## src/rtl/uart_receiver.sv

```systemverilog
// UART receiver: oversampled start-bit validation, LSB-first data capture and stop-bit check.
// Good bytes appear on dout with a one-cycle dout_valid; bad stop bits give a one-cycle frame_err.
//
// state   | meaning
// IDLE    | line idle, waiting for rx_s low on a tick
// START   | counting to mid-start-bit to reject glitches
// DATA    | sampling DATA_BITS data bits at mid-bit
// STOP    | sampling the stop bit at mid-bit
// BREAK   | stop bit was low; wait for the line to return high
module uart_receiver #(
    parameter int OVERSAMPLE = 16,
    parameter int DATA_BITS  = 8
) (
    input  logic                 system_clk,
    input  logic                 reset,
    input  logic                 clken,
    input  logic                 rx,
    output logic [DATA_BITS-1:0] dout,
    output logic                 dout_valid,
    output logic                 frame_err,
    output logic                 rx_busy
);

    localparam int CNT_W = $clog2(OVERSAMPLE);
    localparam int BP_W  = $clog2(DATA_BITS) + 1;

    localparam logic [CNT_W-1:0] CNT_HALF = CNT_W'(OVERSAMPLE / 2 - 1);
    localparam logic [CNT_W-1:0] CNT_LAST = CNT_W'(OVERSAMPLE - 1);
    localparam logic [BP_W-1:0]  BP_LAST  = BP_W'(DATA_BITS - 1);

    localparam logic [2:0] S_IDLE  = 3'd0;
    localparam logic [2:0] S_START = 3'd1;
    localparam logic [2:0] S_DATA  = 3'd2;
    localparam logic [2:0] S_STOP  = 3'd3;
    localparam logic [2:0] S_BREAK = 3'd4;

    logic                 rx_meta_q, rx_meta_d;
    logic                 rx_s_q, rx_s_d;
    logic [2:0]           state_q, state_d;
    logic [CNT_W-1:0]     cnt_q, cnt_d;
    logic [BP_W-1:0]      bitpos_q, bitpos_d;
    logic [DATA_BITS-1:0] shreg_q, shreg_d;
    logic [DATA_BITS-1:0] dout_q, dout_d;
    logic                 dout_valid_q, dout_valid_d;
    logic                 frame_err_q, frame_err_d;

    always_comb begin
        rx_meta_d    = rx;
        rx_s_d       = rx_meta_q;
        state_d      = state_q;
        cnt_d        = cnt_q;
        bitpos_d     = bitpos_q;
        shreg_d      = shreg_q;
        dout_d       = dout_q;
        dout_valid_d = 1'b0;
        frame_err_d  = 1'b0;

        if (clken) begin
            case (state_q)
                S_IDLE: begin
                    if (!rx_s_q) begin
                        state_d = S_START;
                        cnt_d   = '0;
                    end
                end
                S_START: begin
                    if (cnt_q == CNT_HALF) begin
                        if (rx_s_q) begin
                            state_d = S_IDLE;
                        end else begin
                            state_d  = S_DATA;
                            cnt_d    = '0;
                            bitpos_d = '0;
                        end
                    end else begin
                        cnt_d = cnt_q + 1'b1;
                    end
                end
                S_DATA: begin
                    if (cnt_q == CNT_LAST) begin
                        shreg_d  = {rx_s_q, shreg_q[DATA_BITS-1:1]};
                        cnt_d    = '0;
                        bitpos_d = bitpos_q + 1'b1;
                        if (bitpos_q == BP_LAST) begin
                            state_d = S_STOP;
                        end
                    end else begin
                        cnt_d = cnt_q + 1'b1;
                    end
                end
                S_STOP: begin
                    if (cnt_q == CNT_LAST) begin
                        cnt_d = '0;
                        if (rx_s_q) begin
                            dout_d       = shreg_q;
                            dout_valid_d = 1'b1;
                            state_d      = S_IDLE;
                        end else begin
                            frame_err_d = 1'b1;
                            state_d     = S_BREAK;
                        end
                    end else begin
                        cnt_d = cnt_q + 1'b1;
                    end
                end
                S_BREAK: begin
                    // Held-low line stays here so a break reports one error, not repeated frames.
                    if (rx_s_q) begin
                        state_d = S_IDLE;
                    end
                end
                default: begin
                    state_d = S_IDLE;
                end
            endcase
        end
    end

    always_ff @(posedge system_clk or negedge reset) begin
        if (!reset) begin
            rx_meta_q    <= 1'b1;
            rx_s_q       <= 1'b1;
            state_q      <= S_IDLE;
            cnt_q        <= '0;
            bitpos_q     <= '0;
            shreg_q      <= '0;
            dout_q       <= '0;
            dout_valid_q <= 1'b0;
            frame_err_q  <= 1'b0;
        end else begin
            rx_meta_q    <= rx_meta_d;
            rx_s_q       <= rx_s_d;
            state_q      <= state_d;
            cnt_q        <= cnt_d;
            bitpos_q     <= bitpos_d;
            shreg_q      <= shreg_d;
            dout_q       <= dout_d;
            dout_valid_q <= dout_valid_d;
            frame_err_q  <= frame_err_d;
        end
    end

    assign dout       = dout_q;
    assign dout_valid = dout_valid_q;
    assign frame_err  = frame_err_q;
    assign rx_busy    = (state_q != S_IDLE);

endmodule

```

## config.mk

```make
export PLATFORM = asap7
export DESIGN_NAME = uart_receiver
export DESIGN_NICKNAME = d
export VERILOG_FILES = /design/src/rtl/uart_receiver.sv
export SDC_FILE = /design/constraint.sdc
export NUM_CORES = 1
export LEC_CHECK = 0
export BUFFER_PORTS_ARGS = -buffer_cell BUFx2_ASAP7_75t_R
export CORE_MARGIN = 1
export CORE_UTILIZATION = 40
export CORNER = BC
export CTS_CLUSTER_DIAMETER = 5
export DETAILED_ROUTE_END_ITERATION = 10
export MAX_ROUTING_LAYER = M5
export PLACE_DENSITY = 0.59
export SLEW_MARGIN = 15
export SYNTH_ARGS = -nofsm -noshare
export SYNTH_HDL_FRONTEND = slang
export SYNTH_SLANG_ARGS = --single-unit
```

## constraint.sdc

```tcl
# times in ps, capacitances in fF
create_clock -name system_clk -period 410 [get_ports system_clk]
set_input_delay 82 -clock system_clk [delete_from_list [all_inputs] [get_ports system_clk]]
set_output_delay 82 -clock system_clk [all_outputs]
set_load 2 [all_outputs]
```

=== Yosys cells after proc, flatten, opt, wreduce, memory -nomap -nowiden ===
Index checks and enable logic that the tools add are counted.

* Bits of input ports: 4
* Flip-flop bits (word level): 31

* Reduce and logical (&&, ||, !) cells: 10
* Equality and inequality tests: 14
* Muxes and demuxes: 25
* $add $sub $neg: 2

{| class="wikitable"
|+ Operators by type and width
! operator !! number
|-
| $mux W4 || 6
|-
| $mux W3 || 7
|-
| $pmux W3 S5 || 1
|-
| $ne A2 B2 Y1 const B || 7
|-
| $pmux W4 S3 || 1
|-
| $add A4 B1 Y4 const B || 2
|-
| $eq A4 B3 Y1 const B || 2
|-
| $mux W1 || 8
|-
| $pmux W4 S2 || 1
|-
| $reduce_and A7 Y1 || 1
|-
| $eq A3 B2 Y1 const B || 2
|-
| $reduce_bool A3 Y1 || 2
|-
| $reduce_and A5 Y1 || 1
|-
| $eq A4 B4 Y1 const B || 1
|-
| $reduce_and A4 Y1 || 1
|-
| $eq A3 B1 Y1 const B || 1
|-
| $eq A3 B3 Y1 const B || 1
|-
| $logic_not A3 Y1 || 1
|-
| $reduce_and A3 Y1 || 1
|-
| $mux W2 || 1
|-
| $reduce_and A2 Y1 || 1
|-
| $reduce_bool A2 Y1 || 1
|-
| $reduce_or A2 Y1 || 1
|}

=== Logic depth before layout (Yosys ltp) ===
Gate-level depths: netlist of run 1.

* Depth after elaboration: 4
* Depth in mapped cells: 9
* Depth with buffers taken out: 5

=== Least setup slack after synthesis of run 1 ===
Ideal clock, no wire load.

* Path type: input -> register
* Start: in clken
* End: reg dout_q[0] (netlist: dout[0])
* Required time: 395.3 ps
* Cell stages on the path: 6
* Data arrival time: 182.2 ps
* Setup time: 14.7 ps
* Path buffers: 3
* Setup slack: 213.2 ps
* Cell sequence: AND3x1 BUFx6f AND3x1 BUFx6f BUFx12f OA21x2

* Word-level cells in the longest chain between the ends: 1

{| class="wikitable"
|+ Ends and longest elaborated chain
! what !! line !! text
|-
| from (decl) || 16 || <nowiki>input logic clken,</nowiki>
|-
| $reduce_and A4 Y1 (no source line) || -- ||
|-
| to (signal assigned) || 137 || <nowiki>dout_q <= dout_d;</nowiki>
|-
| to (decl) || 43 || <nowiki>logic [DATA_BITS-1:0] dout_q, dout_d;</nowiki>
|}

Every way passes these cells.
A chain may end at the register's enable or synchronous reset.

=== Worst setup path in the final report of run 1 ===
* Start: reg state_q[2]
* End: out rx_busy

* Word-level cells in the longest chain between the ends: 1

{| class="wikitable"
|+ Ends and longest elaborated chain
! what !! line !! text
|-
| from (decl) || 39 || <nowiki>logic [2:0] state_q, state_d;</nowiki>
|-
| from (signal assigned) || 133 || <nowiki>state_q <= state_d;</nowiki>
|-
| $reduce_bool A3 Y1 || 146 || <nowiki>assign rx_busy = (state_q != S_IDLE);</nowiki>
|-
| to (decl) || 21 || <nowiki>output logic rx_busy</nowiki>
|}

Every way passes these cells.

==> impl_metrics.env, run 1 <==
export IMPL_finalSetupViolCount=0
export IMPL_dp_cells=247
export IMPL_die_h_um=9.74
export IMPL_yosysSeqAreaShare_pct=49.0
export IMPL_crit_path_start_kind="register"
export IMPL_slew_viol_final=0
export IMPL_clk_latency_ps=37
export IMPL_clk_path_buf_depth=2
export IMPL_dr_wl_m3_um=189
export IMPL_cts_sinks=31
export IMPL_cts_tree="built"
export IMPL_post_route_min_period_ps=250
export IMPL_power_frac_clock_pct=17.2
export IMPL_min_to="rx_s_q"
export IMPL_core_area_um2=58.0
export IMPL_critPathKind="reg2out"
export IMPL_place_gp_congestion=0.514
export IMPL_p_int_uw=207
export IMPL_ys_types=29
export IMPL_dieArea_um2=94.9
export IMPL_yosysWarnings=1
export IMPL_cap_violations=0
export IMPL_cp_max_fo=9
export IMPL_syn2layout_area_growth_pct=13.4
export IMPL_routedWlPerCell_um=1.43
export IMPL_hold_buffers=0
export IMPL_dieWidth_um=9.74
export IMPL_synth_ff_latch_count=31
export IMPL_r2r_end="dout[4]"
export IMPL_grt_pass1_vias=1390
export IMPL_r2r_cells=4
export IMPL_path_clk_slew_ps=22
export IMPL_skew_ps=2.95
export IMPL_h_tree_depth=2
export IMPL_p_comb_share_pct=36.9
export IMPL_cp_arrival_ps=168
export IMPL_hold_viol_final=0
export IMPL_grt_pass1_wl_um=622
export IMPL_p_sw_uw=154
export IMPL_status="finished clean"
export IMPL_p_leak_uw=0.0127
export IMPL_finalCritPeriodShare_pct=61.1
export IMPL_r2r_start="cnt_q[0]"
export IMPL_power_density_nw_per_um2=13300
export IMPL_port_buffers=14
export IMPL_ant_nets=0
export IMPL_tightest_slew_ps=105
export IMPL_final_nets=202
export IMPL_insertedDiodeCount=0
export IMPL_drt_pass1_iter_count=2
export IMPL_pwr_share_seq_pct=45.9
export IMPL_syn_area_um2=24.0
export IMPL_hold_path_class="reg2reg"
export IMPL_drtIter0Drc=14
export IMPL_switching_share_pct=42.7
export IMPL_postSynthAreaPerCell_um2=0.152
export IMPL_fin_setup_tns_ps=0
export IMPL_dp_hpwl_um=270
export IMPL_final_cells=255
export IMPL_cts_setup_buffers=0
export IMPL_maxSlewHeadroom_pct=67.1
export IMPL_cts_resized=0
export IMPL_start_util_pct=41.4
export IMPL_max_vdd_ir_drop_mv=2.28
export IMPL_grt_ovfl_total=0
export IMPL_io_pins=15
export IMPL_cp_end_kind="output pin"
export IMPL_grt_max_degree=32
export IMPL_cts_buffers_inserted=5
export IMPL_worstHoldPathCells=1
export IMPL_rsz0062_at_grt="false"
export IMPL_rows=28
export IMPL_clock_tree_root_cell="BUFx2"
export IMPL_dr_wl_m4_um=18
export IMPL_grtUsageTotal_pct=6.58
export IMPL_drc=0
export IMPL_synthCells=158
export IMPL_reg2reg_slack_ps=171
export IMPL_viasPerCell=5.82
export IMPL_drt_total_wl_um=364
export IMPL_fmaxAchievable_ghz=3.99
export IMPL_wl_m2_um=142
export IMPL_min_delay_start="rx_meta_q"
export IMPL_via_count=1485
export IMPL_final_layout_size_suffix_gt1_share_pct=24.1
export IMPL_required_ps=328
## critical path, cell delays in order, from the launching register on
cell and delay [ps]:
DFFASRHQNx1 68, AND2x2 30, NAND2x1 12, BUFx2 20
## Yosys cell counts (all sizes together)
master	number	area share, %
AND2	5	1.8
AND3	9	3.3
AND4	2	0.85
AO21	9	3.3
AO211	1	0.97
AO221	1	0.61
AO32	1	0.49
AOI21	13	6.3
AOI211	2	1.5
BUF	11	5.5
DFFASRHQN	31	49
INV	16	2.9
NAND2	18	6.6
NOR2	5	1.8
NOR3	1	0.67
OA21	15	6.4
OA22	1	0.61
OAI21	4	1.9
OAI22	1	0.61
OR2	2	0.73
OR3	4	1.5
OR4	3	1.3
OR5	1	0.49
TIEHI	1	0.18
XNOR2	1	0.67
## layout make-up
cell class	count	area, µm²
fillers	327	30.8
flip-flops and latches	31	11.8
multi-input cells	99	10.2
clock inverters	2	0.146
repair buffers	14	1.02
clock buffers	6	0.437
inverters	16	0.700
well taps	56	1.63
tie cells	31	1.36
## routing by layer
| metal | GRT usage (%) | vias up | share of wire [%] |
|---|---|---|---|
| M1 | - | 578 | - |
| M2 | 10.8 | 836 | 39 |
| M3 | 9.97 | 58 | 52 |
| M4 | 1.69 | 13 | 4.9 |
| M5 | 2.29 | 0 | 3.6 |
| M6 | - | 0 | 0 |
| M7 | - | - | 0 |
## cells in the final DEF, fill, tap and decap left out
cell type,netlist,routed
INVx3,0,2
BUFx2,3,20
NAND2x1,18,18
OAI22x1,1,1
OR3x2,1,1
NOR3x1,1,1
AO211x2,1,1
OA21x2,15,15
TIEHIx1,1,31
OR4x1,3,3
OAI21x1,4,4
INVx1,16,16
OA22x2,1,1
AO221x1,1,1
AOI211x1,2,2
XNOR2x2,1,1
OR5x1,1,1
DFFASRHQNx1,31,31
OR2x2,2,2
AO21x1,9,9
AND2x2,5,5
NOR2x1,5,5
OR3x1,3,3
AO32x1,1,1
AND3x1,9,9
AOI21x1,13,13
AND4x1,2,2
## power groups by stage
| stage | clock network (µW) | logic (µW) | registers (µW) |
|---|---|---|---|
| finish | 62.1 | 133 | 165 |
| global route | 66.9 | 139 | 168 |
| CTS | 63.6 | 133 | 166 |
| detailed placement | 0 | 132 | 168 |
| global placement | 0 | 131 | 168 |
| floorplan | 0 | 153 | 145 |
## state kept, by name (all words and copies together) (netlist names)
register	cells
cnt_q	4
bitpos_q	4
dout	8
frame_err	1
state_q	3
rx_s_q	1
dout_valid	1
rx_meta_q	1
shreg_q	8
## metrics by stage
stage	utilization, %	instance area (µm²)	hold WS (ps)	total power (µW)	setup slack (ps)
final	46.9	27.2	31.6	361	160
after global routing	46.9	27.2	32.5	374	152
after CTS	46.9	27.2	31.7	362	158
after detailed placement	45.9	26.6	31.4	301	162
after global placement	45.9	26.6	31.2	299	165
after floorplan	-	25.3	30.8	298	213
## kinds of logic after synthesis
group / after synthesis / share of synthesized area [%]
xor gates and xnor gates: 1 / 0.669
buffers and inverters: 27 / 8.45
AOI/OAI and AO/OA: 48 / 22.7
DFF: 31 / 49.0
other: 1 / 0.182
and+or+nand+nor: 50 / 19.0
## how the worst max path moves through the flow
stage	startpoint	end	slack, ps
floorplan	clken	dout[0]	213
global placement	clken	dout[0]	165
detailed placement	clken	dout[2]	162
CTS	state_q[2]	rx_busy	158
global route	state_q[2]	rx_busy	152
finish	state_q[2]	rx_busy	160
(Power assumes the default switching activity.)
==> run 2: changes to the inputs <==
==> constraint.sdc (replaced) <==
# times in ps, capacitances in fF
create_clock -name system_clk -period 260 [get_ports system_clk]
set_input_delay 52 -clock system_clk [delete_from_list [all_inputs] [get_ports system_clk]]
set_output_delay 52 -clock system_clk [all_outputs]
set_load 2 [all_outputs]
==> run 2 against run 1 <==
  * Clock-buffer cell count grew 1
  * Clock skew grew 0.37 ps
  * Sequential share of layout area shrank 0.68 points
  * Critical path depth grew 2
  * Power grew 69%
  * Wire length shrank 2.2%
  * Largest cell class unchanged
  * Register-to-register slack lost 140 ps
  * Combinational power grew 66%
  * Sequential power grew 53%
  * Global-route usage shrank 0.30 points
  * Non-clock buffer count grew 2
  * Critical path type is now reg2reg
==> impl_metrics.env, run 2 (synthesis results as in run 1) <==
export IMPL_viasPerCell=5.81
export IMPL_setup_ws_ps=33.2
export IMPL_grt_pass1_vias=1372
export IMPL_insertedDiodeCount=0
export IMPL_cts_resized=0
export IMPL_p_leak_uw=0.0132
export IMPL_maxSlewHeadroom_pct=66.7
export IMPL_post_route_min_period_ps=227
export IMPL_dr_wl_m4_um=21
export IMPL_required_ps=292
export IMPL_worstHoldPathCells=1
export IMPL_cp_arrival_ps=259
export IMPL_cp_max_fo=13
export IMPL_hold_viol_final=0
export IMPL_cap_violations=0
export IMPL_cts_tree="built"
export IMPL_multi_input_area_um2=10.2
export IMPL_grtUsageTotal_pct=6.28
export IMPL_wl_m2_um=143
export IMPL_finalCritPeriodShare_pct=87.2
export IMPL_core_area_um2=58.0
export IMPL_hold_buffers=0
export IMPL_skew_ps=3.32
export IMPL_routedWlPerCell_um=1.39
export IMPL_place_gp_congestion=0.525
export IMPL_start_util_pct=41.4
export IMPL_dp_hpwl_um=263
export IMPL_final_nets=204
export IMPL_via_count=1492
export IMPL_min_to="rx_meta_q"
export IMPL_fillers=286
export IMPL_io_pins=15
export IMPL_drt_pass1_iter_count=2
export IMPL_syn2layout_area_growth_pct=15.3
export IMPL_min_delay_start="rx"
export IMPL_grt_pass1_wl_um=593
export IMPL_max_vdd_ir_drop_mv=3.87
export IMPL_cts_buffers_inserted=5
export IMPL_dr_wl_m3_um=179
export IMPL_slew_viol_final=0
export IMPL_grt_ovfl_total=0
export IMPL_path_clk_slew_ps=23
export IMPL_drtIter0Drc=15
export IMPL_status="finished clean"
export IMPL_r2r_end="bitpos_q[1]"
export IMPL_crit_path_start_kind="register"
export IMPL_tightest_slew_ps=106
export IMPL_slowest_delay_ps=66
export IMPL_dp_worst_setup_slack_ps=37.4
export IMPL_cp_slowest_cell="DFFASRHQNx1"
export IMPL_final_cell_mix="DFFASRHQNx1, TIEHIx1, BUFx2"
export IMPL_clock_tree_root_cell="BUFx2"
export IMPL_dieWidth_um=9.74
export IMPL_reg2reg_slack_ps=33
export IMPL_fmaxAchievable_ghz=4.41
export IMPL_rsz0062_at_grt="false"
export IMPL_dieArea_um2=94.9
export IMPL_port_buffers=14
export IMPL_clk_latency_ps=37
export IMPL_r2r_cells=5
export IMPL_power_density_nw_per_um2=22000
export IMPL_cts_sinks=31
export IMPL_fin_setup_tns_ps=0
export IMPL_drc=0
export IMPL_clk_path_buf_depth=2
export IMPL_cts_setup_buffers=0
export IMPL_cp_end_kind="register"
export IMPL_crit_chain="NOR3x1, AND3x1, NAND2x1, OA21x2, NOR2x1"
export IMPL_hold_path_class="in2reg"
export IMPL_rows=28
export IMPL_h_tree_depth=2
export IMPL_grt_max_degree=32
export IMPL_final_layout_size_suffix_gt1_share_pct=24.9
export IMPL_critPathKind="reg2reg"
export IMPL_r2r_start="cnt_q[0]"
export IMPL_ant_nets=0
export IMPL_die_h_um=9.74
export IMPL_drt_total_wl_um=356
export IMPL_ff_latch_area_um2=11.8
export IMPL_finalSetupViolCount=0
run 2: changes by cell type in the layout (fill, tap and decap cells not counted):
cell,delta
BUFx2,-1
BUFx8,+1
INVx3,-1
BUFx12,+1
BUFx3,+2
run 2: area by class of cell:
cell class | count | area share [%]
Clock inverter | 1 | 0.264
Inverter | 16 | 2.53
Sequential cell | 31 | 42.5
Tap cell | 56 | 5.91
Clock buffer | 7 | 2.80
Multi-Input combinational cell | 99 | 36.8
Timing Repair Buffer | 16 | 4.32
Tie cell | 31 | 4.91
run 2: worst max-delay path, delay by kind of cell, from the launching register on:
kind | cells | cell delay [ps]
and+or+nand+nor | 4 | 125
DFF | 1 | 66
AOI/OAI and AO/OA | 1 | 28
run 2: power by group:
| group | switching [µW] | internal [µW] |
|---|---|---|
| clock | 63.3 | 71.0 |
| sequential | 58.6 | 195 |
| combinational | 121 | 99.2 |
run 2: per-layer routing:
layer	share of wire [%]	GRT usage, %	vias up
M7	0	-	-
M6	0	-	0
M5	3.1	2.37	0
M4	5.9	1.27	14
M3	50	9.48	68
M2	40	10.5	828
M1	-	-	582
run 2: through the flow:
| stage | total power, µW | util [%] | instance area [µm²] | std cells | hold slack, ps |
|---|---|---|---|---|---|
| 6_report | 608 | 47.7 | 27.6 | 257 | 11.4 |
| 4_1_cts | 611 | 47.7 | 27.6 | 257 | 10.0 |
| 3_3_place_gp | 476 | 46.2 | 26.8 | 249 | 30.9 |
| 3_5_place_dp | 478 | 46.2 | 26.8 | 249 | 31.1 |
| 2_1_floorplan | 470 | - | 25.3 | 188 | 26.2 |
| 5_1_grt | 629 | 47.7 | 27.6 | 257 | 8.50 |
run 2: worst max-delay path by stage:
stage              from     endpoint  slack [ps]  cells past startpoint
6_report       cnt_q[0]  bitpos_q[1]          33                      5
3_5_place_dp   cnt_q[0]  bitpos_q[1]          37                      5
3_3_place_gp   cnt_q[0]   shreg_q[7]          43                      4
2_1_floorplan  cnt_q[0]   state_q[1]          66                      7
4_1_cts        cnt_q[0]  bitpos_q[1]          34                      5
5_1_grt        cnt_q[0]  bitpos_q[2]          24                      5
